[config.mk]
export PLATFORM = ihp-sg13g2
export DESIGN_NAME = bloco_controle
export DESIGN_NICKNAME = d
export VERILOG_FILES = /design/src/rtl/bloco_controle.sv
export SDC_FILE = /design/constraint.sdc
export NUM_CORES = 1
export LEC_CHECK = 0
export CORE_AREA = 17 17 92 149
export CTS_CLUSTER_SIZE = 4
export DETAILED_ROUTE_END_ITERATION = 12
export DIE_AREA = 0 0 109 166
export DONT_BUFFER_PORTS = 1
export GPL_TIMING_DRIVEN = 1
export PLACE_DENSITY = 0.45
export REMOVE_ABC_BUFFERS = 1
export SETUP_SLACK_MARGIN = 0.15
export SYNTH_ARGS = -nofsm -noshare
export SYNTH_HDL_FRONTEND = slang
export SYNTH_SLANG_ARGS = --single-unit
[constraint.sdc]
create_clock -name clk -period 1.25 [get_ports clk]
set_input_delay 0.375 -clock clk [delete_from_list [all_inputs] [get_ports clk]]
set_output_delay 0.375 -clock clk [all_outputs]
set_load 0.02 [all_outputs]
[src/rtl/bloco_controle.sv]
// Moore sequencer for the 16-bit X/H/S datapath: CLR, SUM3, DSUM and ACC macro-operations.
// Optional macro CTRL_STEP_EN adds a 'step' input that gates every non-IDLE transition.
module bloco_controle #(
  parameter int CNT_W = 4
) (
  input  logic             clk,
  input  logic             rst_n,
  input  logic             start,
  input  logic [1:0]       op,
  input  logic [CNT_W-1:0] n,
`ifdef CTRL_STEP_EN
  input  logic             step,
`endif
  output logic             lx,
  output logic             lh,
  output logic             ls,
  output logic [1:0]       m0,
  output logic [1:0]       m1,
  output logic [1:0]       m2,
  output logic             busy,
  output logic             done
);

  typedef enum logic [3:0] {
    IDLE   = 4'd0,
    S_CLR  = 4'd1,
    LDX    = 4'd2,
    LDH    = 4'd3,
    ADDXH  = 4'd4,
    ADDC   = 4'd5,
    DBL    = 4'd6,
    ACC_LD = 4'd7,
    ACCS   = 4'd8,
    DONE   = 4'd9
  } state_t;

  typedef enum logic [1:0] {
    OP_CLR  = 2'b00,
    OP_SUM3 = 2'b01,
    OP_DSUM = 2'b10,
    OP_ACC  = 2'b11
  } op_t;

  typedef struct packed {
    logic       lx;
    logic       lh;
    logic       ls;
    logic [1:0] m0;
    logic [1:0] m1;
    logic [1:0] m2;
    logic       busy;
    logic       done;
  } ctrl_t;

  state_t           state, state_nxt;
  op_t              op_q;
  logic [CNT_W-1:0] n_q;
  logic [CNT_W-1:0] cnt, cnt_nxt;
  ctrl_t            ctrl_q;
  logic             adv;

`ifdef CTRL_STEP_EN
  assign adv = step;
`else
  assign adv = 1'b1;
`endif

  // Output pattern for a state; unknown encodings decode to all zeros like IDLE.
  function automatic ctrl_t decode(input state_t s);
    ctrl_t c;
    c = '0;
    case (s)
      S_CLR:  begin c.ls = 1'b1;                                           c.busy = 1'b1; end
      LDX:    begin c.lx = 1'b1; c.m0 = 2'b01;                              c.busy = 1'b1; end
      LDH:    begin c.lh = 1'b1; c.m0 = 2'b10;                              c.busy = 1'b1; end
      ADDXH:  begin c.ls = 1'b1; c.m1 = 2'b01; c.m2 = 2'b10;                c.busy = 1'b1; end
      ADDC:   begin c.ls = 1'b1; c.m0 = 2'b11; c.m1 = 2'b00; c.m2 = 2'b11;  c.busy = 1'b1; end
      DBL:    begin c.ls = 1'b1; c.m1 = 2'b10; c.m2 = 2'b11;                c.busy = 1'b1; end
      ACC_LD: begin                                                        c.busy = 1'b1; end
      ACCS:   begin c.ls = 1'b1; c.m0 = 2'b01; c.m1 = 2'b10; c.m2 = 2'b00;  c.busy = 1'b1; end
      DONE:   begin c.busy = 1'b1; c.done = 1'b1;                                         end
      default: c = '0;
    endcase
    return c;
  endfunction

  // NOTE: every signal assigned here gets a default first, so no path can infer a latch.
  always_comb begin
    state_nxt = state;
    cnt_nxt   = cnt;
    case (state)
      IDLE: begin
        if (start) begin
          case (op_t'(op))
            OP_CLR:  state_nxt = S_CLR;
            OP_ACC:  state_nxt = ACC_LD;
            default: state_nxt = LDX;
          endcase
        end
      end
      S_CLR:  if (adv) state_nxt = DONE;
      LDX:    if (adv) state_nxt = LDH;
      LDH:    if (adv) state_nxt = ADDXH;
      ADDXH:  if (adv) state_nxt = (op_q == OP_SUM3) ? ADDC : DBL;
      ADDC:   if (adv) state_nxt = DONE;
      DBL:    if (adv) state_nxt = DONE;
      ACC_LD: begin
        if (adv) begin
          cnt_nxt   = n_q;
          state_nxt = (n_q == '0) ? DONE : ACCS;
        end
      end
      ACCS: begin
        if (adv) begin
          // Saturating decrement: the last ACCS cycle leaves the counter at zero.
          if (cnt != '0) cnt_nxt = cnt - CNT_W'(1);
          state_nxt = (cnt <= CNT_W'(1)) ? DONE : ACCS;
        end
      end
      DONE:   if (adv) state_nxt = IDLE;
      default: state_nxt = IDLE;
    endcase
  end

  // NOTE: state registers use non-blocking assignments so all flops update together at the edge.
  always_ff @(posedge clk) begin
    if (!rst_n) begin
      state  <= IDLE;
      cnt    <= '0;
      op_q   <= OP_CLR;
      n_q    <= '0;
      ctrl_q <= '0;
    end else begin
      state  <= state_nxt;
      cnt    <= cnt_nxt;
      // Outputs are registered from the next state so they line up with the state they describe.
      ctrl_q <= decode(state_nxt);
      if (state == IDLE && start) begin
        op_q <= op_t'(op);
        n_q  <= n;
      end
    end
  end

  assign lx   = ctrl_q.lx;
  assign lh   = ctrl_q.lh;
  assign ls   = ctrl_q.ls;
  assign m0   = ctrl_q.m0;
  assign m1   = ctrl_q.m1;
  assign m2   = ctrl_q.m2;
  assign busy = ctrl_q.busy;
  assign done = ctrl_q.done;

endmodule
### Word level (Yosys, flattened, before mapping)

Cells that the tools add are included.

* reduce and logical (&&, ||, !) cells: 11
* muxes and demuxes: 15
* magnitude comparators: 1
* equality and inequality tests: 20
* add/sub/neg operators: 1

Operator list (count)
* equality test 4 x 3 -> 1 bit (second input constant): 8
* one-hot mux 4 bit (7 select lines): 1
* equality test 4 x 2 -> 1 bit (second input constant): 4
* one-hot mux 4 bit (4 select lines): 1
* equality test 4 bit (second input constant): 3
* OR reduction 9 bit: 1
* equality test 4 x 1 -> 1 bit (second input constant): 2
* zero test 4 bit: 2
* 2-to-1 mux 4 bit: 2
* one-hot mux 4 bit (2 select lines): 1
* 2-to-1 mux 1 bit: 7
* one-hot mux 2 bit (3 select lines): 1
* one-hot mux 3 bit (2 select lines): 1
* OR reduction 5 bit: 1
* <= comparator 4 x 1 -> 1 bit (second input constant): 1
* nonzero test 4 bit: 1
* subtractor 4 x 1 -> 4 bit (second input constant): 1
* OR reduction 3 bit: 1
* equality test 2 x 1 -> 1 bit (second input constant): 1
* equality test 2 bit (second input constant): 1
* zero test 2 bit: 1
* 2-to-1 mux 2 bit: 1
* != test 2 bit (second input constant): 1
* AND reduction 2 bit: 1
* 3 further kinds: 3

* output and inout bits: 11
* flip-flop bits (word level): 25

### Longest topological paths before layout

Gate-level depths: netlist (run 1).

* word-level depth: 7
* depth in mapped cells: 6
* gate-level depth less buffers: 5

### Worst setup path before layout (run 1)

OpenSTA, ideal clock, no wires.

* path type: input port to flip-flop
* start point: input start
* end point: register ctrl_q, in the netlist ls
* buffers on the path: 1
* arrival: 1.033 ns
* stages: 6
* setup slack: 0.096 ns
* cells stage by stage: nor2b_1 and2_1 buf_2 a22oi_1 and4_1 nor3_2

* longest elaborated chain between the ends: 5
* elaborated cells on any way between the ends: 9
* classes of those cells: eq/ne: 5; mux: 3; reduce/logical: 1

RTL lines
* start, declared: line 8 `input logic start,`
* 2-to-1 mux 4 bit *: line 93 `if (start) begin`
* one-hot mux 4 bit (7 select lines) *: line 91 `case (state)`
* equality test 4 bit, or another cell as far along: line 72 `case (s)`
* OR reduction 5 bit (no line) *
* 2-to-1 mux 1 bit *: line 72
* end signal, assigned: line 137 `ctrl_q <= decode(state_nxt);`
* end, declared: line 59 `ctrl_t ctrl_q;`

Every way passes the cells marked *; elsewhere a longest branch is shown, timed or not.
A chain may end at the register's enable or synchronous reset.

### Final worst setup path (run 1)

* start point: register state[2]
* end point: register ctrl_q, in the netlist m0[0]

* longest elaborated chain between the ends: 6
* elaborated cells on any way between the ends: 18
* classes of those cells: eq/ne: 12; mux: 3; reduce/logical: 3

RTL lines
* start, declared: line 55 `state_t state, state_nxt;`
* start signal, assigned: line 134 `state <= state_nxt;`
* equality test 4 x 3 -> 1 bit / equality test 4 x 1 -> 1 bit (equally long branches): line 91
* OR reduction 3 bit (no line)
* one-hot mux 4 bit (7 select lines) *: line 91
* equality test 4 x 2 -> 1 bit / equality test 4 bit (equally long branches): line 72
* OR reduction 2 bit (no line)
* one-hot mux 2 bit (3 select lines) *: line 72

Marked as above.

==> qor.yml, run 1 <==
area_growth_syn_to_layout_pct: 17.3
min_period_ns: 1.04
multiInputGateArea_um2: 1050
synth.most_common_cell: "dfrbpq_1"
maxCapViolations: 0
setup_viol: 0
via_per_inst: 5.55
antenna_found_initial: 0
ys.warnings.count: 1
grt_max_degree: 14
antennaDiodeCount: 0
min_path_type: "in2reg"
post-route-period-util_pct: 83.6
synth-main-ff-cell: "dfrbpq_1"
layout-drive-gt1-share_pct: 12.1
crit_arrival_ns: 1.11
grt_pass1_vias: 1030
synth_common_cells: "25 x dfrbpq_1, 14 x and2_1, 14 x nor2_1"
wl_per_cell_um: 22.3
gp_congestion: 0.473
outcome: "complete, no violations"
fill_cells: 670
drv_fanout: 0
vias: 1010
drt_first_iter_violations: 65
die_h_um: 166
dr.pass1.iters: 4
tapcell.inserted: 0
worstMarginPinSlew_ns: 0.165
regArea_um2: 1230
placed_area_um2: 2540
cts.clk_slew.worst_paths_ns: 0.05
gr-usage-all-layers_pct: 3.24
numCtsBuffers: 5
dp_slack_ns: 0.0325
synth_cell_types: 24
synthCells: 136
finalHoldViolations: 0
cts.sinks: 25
rsz0062_at_grt: "yes"
dp_hpwl_um: 3210
finalWorstSetupSlack_ns: 0.205
syn_avg_cell_area_um2: 17.2
stdcell_count: 182
row_count: 34
finalMaxSlewViolations: 0
routed_wl_um: 4060
power.density_nw_per_um2: 953
grt_pass1_wl_um: 6370
clock_skew_ns: 0.00663
initial_core_util_pct: 24.4
worst-path-max-fanout: 7
dieArea_um2: 18100
end_kind: "register"
power_leakage_nw: 429
cts-root-buf: "buf_4"
clk_latency_ns: 0.19
total_power_mw: 2.61
cts_buffer_depth: 2
setup_tns_ns: 0
final_nets: 190
synthTopCellsByArea: "dfrbpq_1 52%, mux2_1 8.5%, and2_1 5.4%"
io_buffer_count: 0
design_area_um2: 2740
required_ns: 1.32
h-tree-depth: 2
ir_drop_uv: 5120
cts.hold.buffers_added: 0
synth_top_area_cell: "dfrbpq_1"
io_pins: 20
fin_util_pct: 28.7
max_freq_mhz: 957
detail-route-antenna-nets: 0
synth-seq-cells: 25
worstSetupStartpointType: "register"
die_w_um: 109
core_area_um2: 9560
max_slew_margin_pct: 93.4
holdWs_ns: 0.263
yosysSeqAreaShare_pct: 52.5
netlist.area_leader.share_pct: 52.5
tritoncts: "done"
drc_errors: 0
overflow: 0
synth_area_um2: 2340
place_inst: 165
crit_type: "reg2reg"
-- layout make-up --
type	instances	share of cell area, %
Clock buffer	5	2.65
Multi-Input combinational cell	101	38.4
Sequential cell	25	45.0
Timing Repair Buffer	19	5.96
Clock inverter	3	0.596
Tie cell	25	6.62
Inverter	4	0.795
-- per-layer routing --
metal	share of wire [%]	routed length, um	track usage [%]
Metal2	58	2350	8.69
Metal5	0	0	0
Metal4	2.2	88	0.106
Metal3	40	1620	4.71
-- cell usage in the layout (no fill, tap or decap), types with 6 or more instances in the layout --
master	instances
nand3_1	6
a21oi_1	8
inv_1	7
nor2_1	14
dfrbpq_1	21
mux2_1	11
o21ai_1	10
tiehi	25
buf_1	13
and2_1	11
nand2b_1	9
-- registers in the layout (all words and copies together), names as in the netlist --
signal,flops
m0,2
op_q,2
busy,1
state,4
m1,2
lx,1
ls,1
n_q,4
lh,1
m2,2
done,1
cnt,4
-- cell families after synthesis --
logic type / Yosys count / synth area share, %
AOI/OAI and AO/OA: 25 / 10.6
buffers and inverters: 9 / 2.88
DFF: 25 / 52.5
muxes: 11 / 8.55
other: 1 / 0.311
and+or+nand+nor: 65 / 25.2
-- report_power, final --
group | internal, mW | switching (mW)
registers | 1.34 | 0.136
clock network | 0.155 | 0.175
logic | 0.413 | 0.396
total | 1.90 | 0.707
-- final timing paths --
check	cells after the start	to	slack [ns]	startpoint
worst min-delay path	1	op_q[0]$_SDFFE_PN0P_	0.26	rst_n
worst min register to register	2	cnt[2]$_SDFFE_PN0P_	0.35	cnt[2]$_SDFFE_PN0P_
worst max register to register	7	m0[0]$_SDFF_PN0_	0.21	state[2]$_SDFF_PN0_
worst max-delay path	7	m0[0]$_SDFF_PN0_	0.21	state[2]$_SDFF_PN0_
-- worst max-delay path: stages (launching register included) --
cell,delay [ns]
dfrbpq_2,0.23
nor3_2,0.15
buf_1,0.10
buf_1,0.09
nand3_1,0.10
o21ai_1,0.06
a21oi_1,0.09
o21ai_1,0.10
-- timing repair --
action / in CTS / in global routing
endpoints found under the hold margin: 0 / 0
pin swaps: 0 / 4
setup endpoints to repair: 10 / 12
gates resized for setup: 5 / 8
setup buffers: 0 / 9
No activity file was read; power rests on OpenSTA's default activity.
==> run 2: changes to the inputs <==
- clock period: 1.25 -> 1 ns (I/O delays scaled with it)
==> run 2 against run 1 <==
  * Highest routed layer unchanged
  * Largest cell class unchanged
  * Sequential share of layout area fell by 5.0 points
  * Clock power rose by 24%
  * Global-route usage rose by 0.33 points
  * Largest power group unchanged
  * Worst setup slack got worse by 0.24 ns
  * Cell area rose by 13%
  * Critical path depth did not move
  * The flow now finishes with violations (setup timing)
  * Clock skew fell by 0.0023 ns
  * Routed wire length rose by 13%
  * Fmax rose by 0.54%
  * Final cell count rose by 16%
==> qor.yml, run 2 (same netlist as run 1, synthesis figures left out) <==
final_common_cell: "buf_1"
r2r-end: "lx$_SDFF_PN0_"
numCtsBuffers: 5
dr_wl_metal3_um: 1610
finalWorstSetupSlack_ns: -0.0392
crit_type: "reg2reg"
finalHoldViolations: 0
reg.largest.list: "cnt: 4 flops, n_q: 4 flops, state: 4 flops"
dr.pass1.iters: 4
cts.clk_slew.worst_paths_ns: 0.05
antennaDiodeCount: 0
max_freq_mhz: 962
reg2reg_depth: 7
total_power_mw: 3.63
rsz0062_at_grt: "yes"
initial_core_util_pct: 24.4
layout_common_cells: "33 x buf_1, 25 x tiehi, 21 x dfrbpq_1, 11 x mux2_1"
die_w_um: 109
grt_max_degree: 14
gr-usage-all-layers_pct: 3.57
dp_hpwl_um: 3650
drv_fanout: 0
clock_skew_ns: 0.00428
cts_buffer_depth: 2
vias: 1102
crit_arrival_ns: 1.11
row_count: 34
core_area_um2: 9560
power.density_nw_per_um2: 1180
timing.rr.start: "state[2]$_SDFF_PN0_"
tritoncts: "done"
drc_errors: 0
cts.sinks: 25
drt_first_iter_violations: 47
antenna_found_initial: 0
end_kind: "register"
min_to: "op_q[0]$_SDFFE_PN0P_"
h-tree-depth: 2
io_buffer_count: 0
ir_drop_uv: 7700
grt_pass1_vias: 1113
setup_tns_ns: -0.249
layout-drive-gt1-share_pct: 21.3
worstSetupStartpointType: "register"
dieArea_um2: 18100
setup_viol: 8
clk_latency_ns: 0.19
placed_area_um2: 2740
violations: "setup timing"
final_nets: 219
outcome: "complete, but fails checks"
wirelength_metal2_um: 2910
routed_wl_um: 4570
io_pins: 20
finalMaxSlewViolations: 0
die_h_um: 166
metal4_length_um: 44
gp_congestion: 0.474
cts-root-buf: "buf_4"
tapcell.inserted: 0
cts.hold.buffers_added: 0
via_per_inst: 5.22
min_path_type: "in2reg"
area_growth_syn_to_layout_pct: 32.0
min-delay-start: "rst_n"
post-route-period-util_pct: 104
wl_per_cell_um: 21.6
maxCapViolations: 0
worst-path-max-fanout: 5
power_leakage_nw: 413
regToRegSetupSlack_ns: -0.04
min_period_ns: 1.04
design_area_um2: 3080
max_slew_margin_pct: 91.3
overflow: 0
hold_path_depth: 1
holdWs_ns: 0.192
grt_pass1_wl_um: 7170
detail-route-antenna-nets: 0
required_ns: 1.07
worstMarginPinSlew_ns: 0.219
## run 2: changes by cell type in the layout (fill, tap and decap cells not counted), sizes merged
cell  change
buf      +29
## run 2: through the flow
| stage | worst slack, ns | utilization [%] | std cells |
|---|---|---|---|
| 2_1_floorplan | -0.200 | - | 155 |
| 3_3_place_gp | -0.0841 | 28.7 | 192 |
| 3_5_place_dp | -0.102 | 28.7 | 192 |
| 4_1_cts | -0.0354 | 30.6 | 204 |
| 5_1_grt | -0.136 | 32.2 | 211 |
| 6_report | -0.0392 | 32.2 | 211 |
## run 2: layout make-up
cell class / instances / area [um2]
clock inverters: 3 / 16.3
fillers: 659 / 6480
clock buffers: 5 / 72.6
flip-flops and latches: 25 / 1230
multi-input cells: 101 / 1110
inverters: 4 / 21.8
tie cells: 25 / 181
repair buffers: 48 / 448
## run 2: worst max path at each step
stage / from / depth (start not counted) / to
floorplan: state[1]$_SDFF_PN0_ / 5 / ls$_SDFF_PN0_
global placement: state[2]$_SDFF_PN0_ / 7 / lx$_SDFF_PN0_
detailed placement: start / 5 / n_q[1]$_SDFFE_PN0P_
CTS: state[2]$_SDFF_PN0_ / 6 / ls$_SDFF_PN0_
global route: state[2]$_SDFF_PN0_ / 7 / lx$_SDFF_PN0_
finish: state[2]$_SDFF_PN0_ / 7 / lx$_SDFF_PN0_
## run 2: critical path, stage by stage, from the launching register on
cell	delay, ns
dfrbpq_2	0.22
buf_2	0.09
nand2b_1	0.05
o21ai_1	0.07
a22oi_1	0.17
buf_1	0.12
buf_1	0.07
and4_1	0.13
## run 2: layer usage
metal / share of wire (%) / track usage (%) / up-vias
Metal1: - / - / 610
Metal2: 64 / 10.3 / 482
Metal3: 35 / 4.77 / 10
Metal4: 0.96 / 0 / 0
Metal5: 0 / 0 / -
## run 2: repair_timing
action | in CTS | in global routing
pin swaps | 21 | 15
resized for setup | 17 | 22
setup buffers | 4 | 7
endpoints found under the setup margin | 22 | 23
## run 2: power breakdown
group	switching, mW	internal, mW	total, mW
sequential	0.156	1.67	1.83
clock	0.216	0.194	0.410
combinational	0.634	0.764	1.40
==> run 3: changes to the inputs <==
- CORE_AREA: 17 17 92 149 -> 18 18 96 99
- DIE_AREA: 0 0 109 166 -> 0 0 114 117
- PLACE_DENSITY: 0.45 -> 0.62
==> run 3 against run 2 <==
  * The flow still finishes with violations (setup timing)
  * Cell area is 2.6% lower
  * Sequential share of layout area rose by 1.1 points
  * Critical path depth shrank 1
  * First-iteration DRC count up 68%
  * Register-to-register slack got worse by 0.03 ns
  * Critical path type unchanged
==> qor.yml, run 3 (same netlist as run 1, synthesis figures left out) <==
ir_drop_uv: 8380
power_leakage_nw: 212
min_period_ns: 1.07
gr-usage-all-layers_pct: 4.62
r2r-end: "ls$_SDFF_PN0_"
maxCapViolations: 0
antenna_found_initial: 0
dieArea_um2: 13300
reg.largest.list: "cnt: 4 flops, n_q: 4 flops, state: 4 flops"
detail-route-antenna-nets: 0
wl_per_cell_um: 20.5
grt_pass1_wl_um: 6650
outcome: "complete, but fails checks"
tritoncts: "done"
gp_congestion: 0.478
initial_core_util_pct: 37.8
drt_first_iter_violations: 79
die_w_um: 114
layout-drive-gt1-share_pct: 16.5
final_common_cell: "buf_1"
clk_latency_ns: 0.20
dp_hpwl_um: 3230
required_ns: 1.08
io_pins: 20
regToRegSetupSlack_ns: -0.07
fill_cells: 370
crit_type: "reg2reg"
core_area_um2: 6170
antennaDiodeCount: 0
overflow: 0
finalMaxSlewViolations: 0
violations: "setup timing"
row_count: 21
worst-path-max-fanout: 6
min_path_type: "in2reg"
rsz0062_at_grt: "yes"
grt_max_degree: 14
cts.clk_slew.worst_paths_ns: 0.05
layout_common_cells: "33 x buf_1, 25 x tiehi, 21 x dfrbpq_1, 12 x and2_1"
cts-root-buf: "buf_4"
via_per_inst: 5.34
timing.rr.start: "state[2]$_SDFF_PN0_"
cts.hold.buffers_added: 0
final_nets: 214
h-tree-depth: 2
numCtsBuffers: 5
end_kind: "register"
reg2reg_depth: 6
finalHoldViolations: 0
vias: 1100
drc_errors: 0
finalWorstSetupSlack_ns: -0.0722
cts_buffer_depth: 2
drv_fanout: 0
io_buffer_count: 0
dr.pass1.iters: 4
routed_wl_um: 4210
power.density_nw_per_um2: 1170
worstMarginPinSlew_ns: 0.240
post-route-period-util_pct: 107
min-delay-start: "rst_n"
clock_skew_ns: 0.00461
crit_arrival_ns: 1.15
dp_slack_ns: -0.110
cts.sinks: 25
hold_path_depth: 1
max_freq_mhz: 933
worstSetupStartpointType: "register"
setup_viol: 6
tapcell.inserted: 0
holdWs_ns: 0.186
area_growth_syn_to_layout_pct: 28.5
max_slew_margin_pct: 90.4
die_h_um: 117
grt_pass1_vias: 1075
min_to: "m2[0]$_SDFF_PN0_"
==> run 3: cell type report <==
type                    instances  area [um2]  share of cell area [%]
clock buffers                   5        72.6                    2.42
inverters                       4        21.8                   0.726
flip-flops and latches         25        1230                    41.1
repair buffers                 43         388                    12.9
clock inverters                 3        16.3                   0.544
multi-input cells             101        1090                    36.3
tie cells                      25         181                    6.05
==> run 3: where the power goes <==
part           switching (mW)  internal [mW]
Combinational           0.588          0.686
Clock                   0.210          0.194
Sequential              0.160           1.67
==> run 3: through the flow <==
stage,power [mW],instances,util [%],setup TNS [ns],area (um2)
final,3.51,206,48.6,-0.236,3000
after global routing,3.71,206,48.6,-1.07,3000
after detailed placement,2.92,194,44.7,-0.905,2760
after global placement,2.89,194,44.7,-0.711,2760
after floorplan,2.49,155,-,-0.938,2460
after CTS,3.47,205,48.1,-0.0916,2970
==> run 3: worst max-delay path, cell delays in order, from the launching register on <==
cell      delay (ns)
dfrbpq_2        0.21
buf_2           0.09
nand2b_1        0.09
o21ai_1         0.08
a22oi_1         0.23
and4_1          0.22
nor3_2          0.03
==> run 3: how the worst max path moves through the flow <==
stage | to | cells after the start | slack (ns) | from
after CTS | ls$_SDFF_PN0_ | 6 | -0.03 | state[2]$_SDFF_PN0_
after floorplan | ls$_SDFF_PN0_ | 5 | -0.20 | state[1]$_SDFF_PN0_
final | ls$_SDFF_PN0_ | 6 | -0.07 | state[2]$_SDFF_PN0_
after global routing | ls$_SDFF_PN0_ | 6 | -0.14 | state[2]$_SDFF_PN0_
after detailed placement | n_q[1]$_SDFFE_PN0P_ | 5 | -0.11 | start
after global placement | lx$_SDFF_PN0_ | 5 | -0.09 | start
==> run 3: repair_timing <==
item                                    CTS  global route
setup buffers                             3             1
endpoints found under the setup margin   22            24
pin swaps                                16            12
gates resized for setup                  24             4
==> run 3: routing by layer <==
layer / wire length, um / up-vias / global-route usage (%)
Metal1: - / 603 / -
Metal2: 2470 / 460 / 12.9
Metal3: 1590 / 37 / 6.28
Metal4: 159 / 0 / 0
Metal5: 0 / - / 0
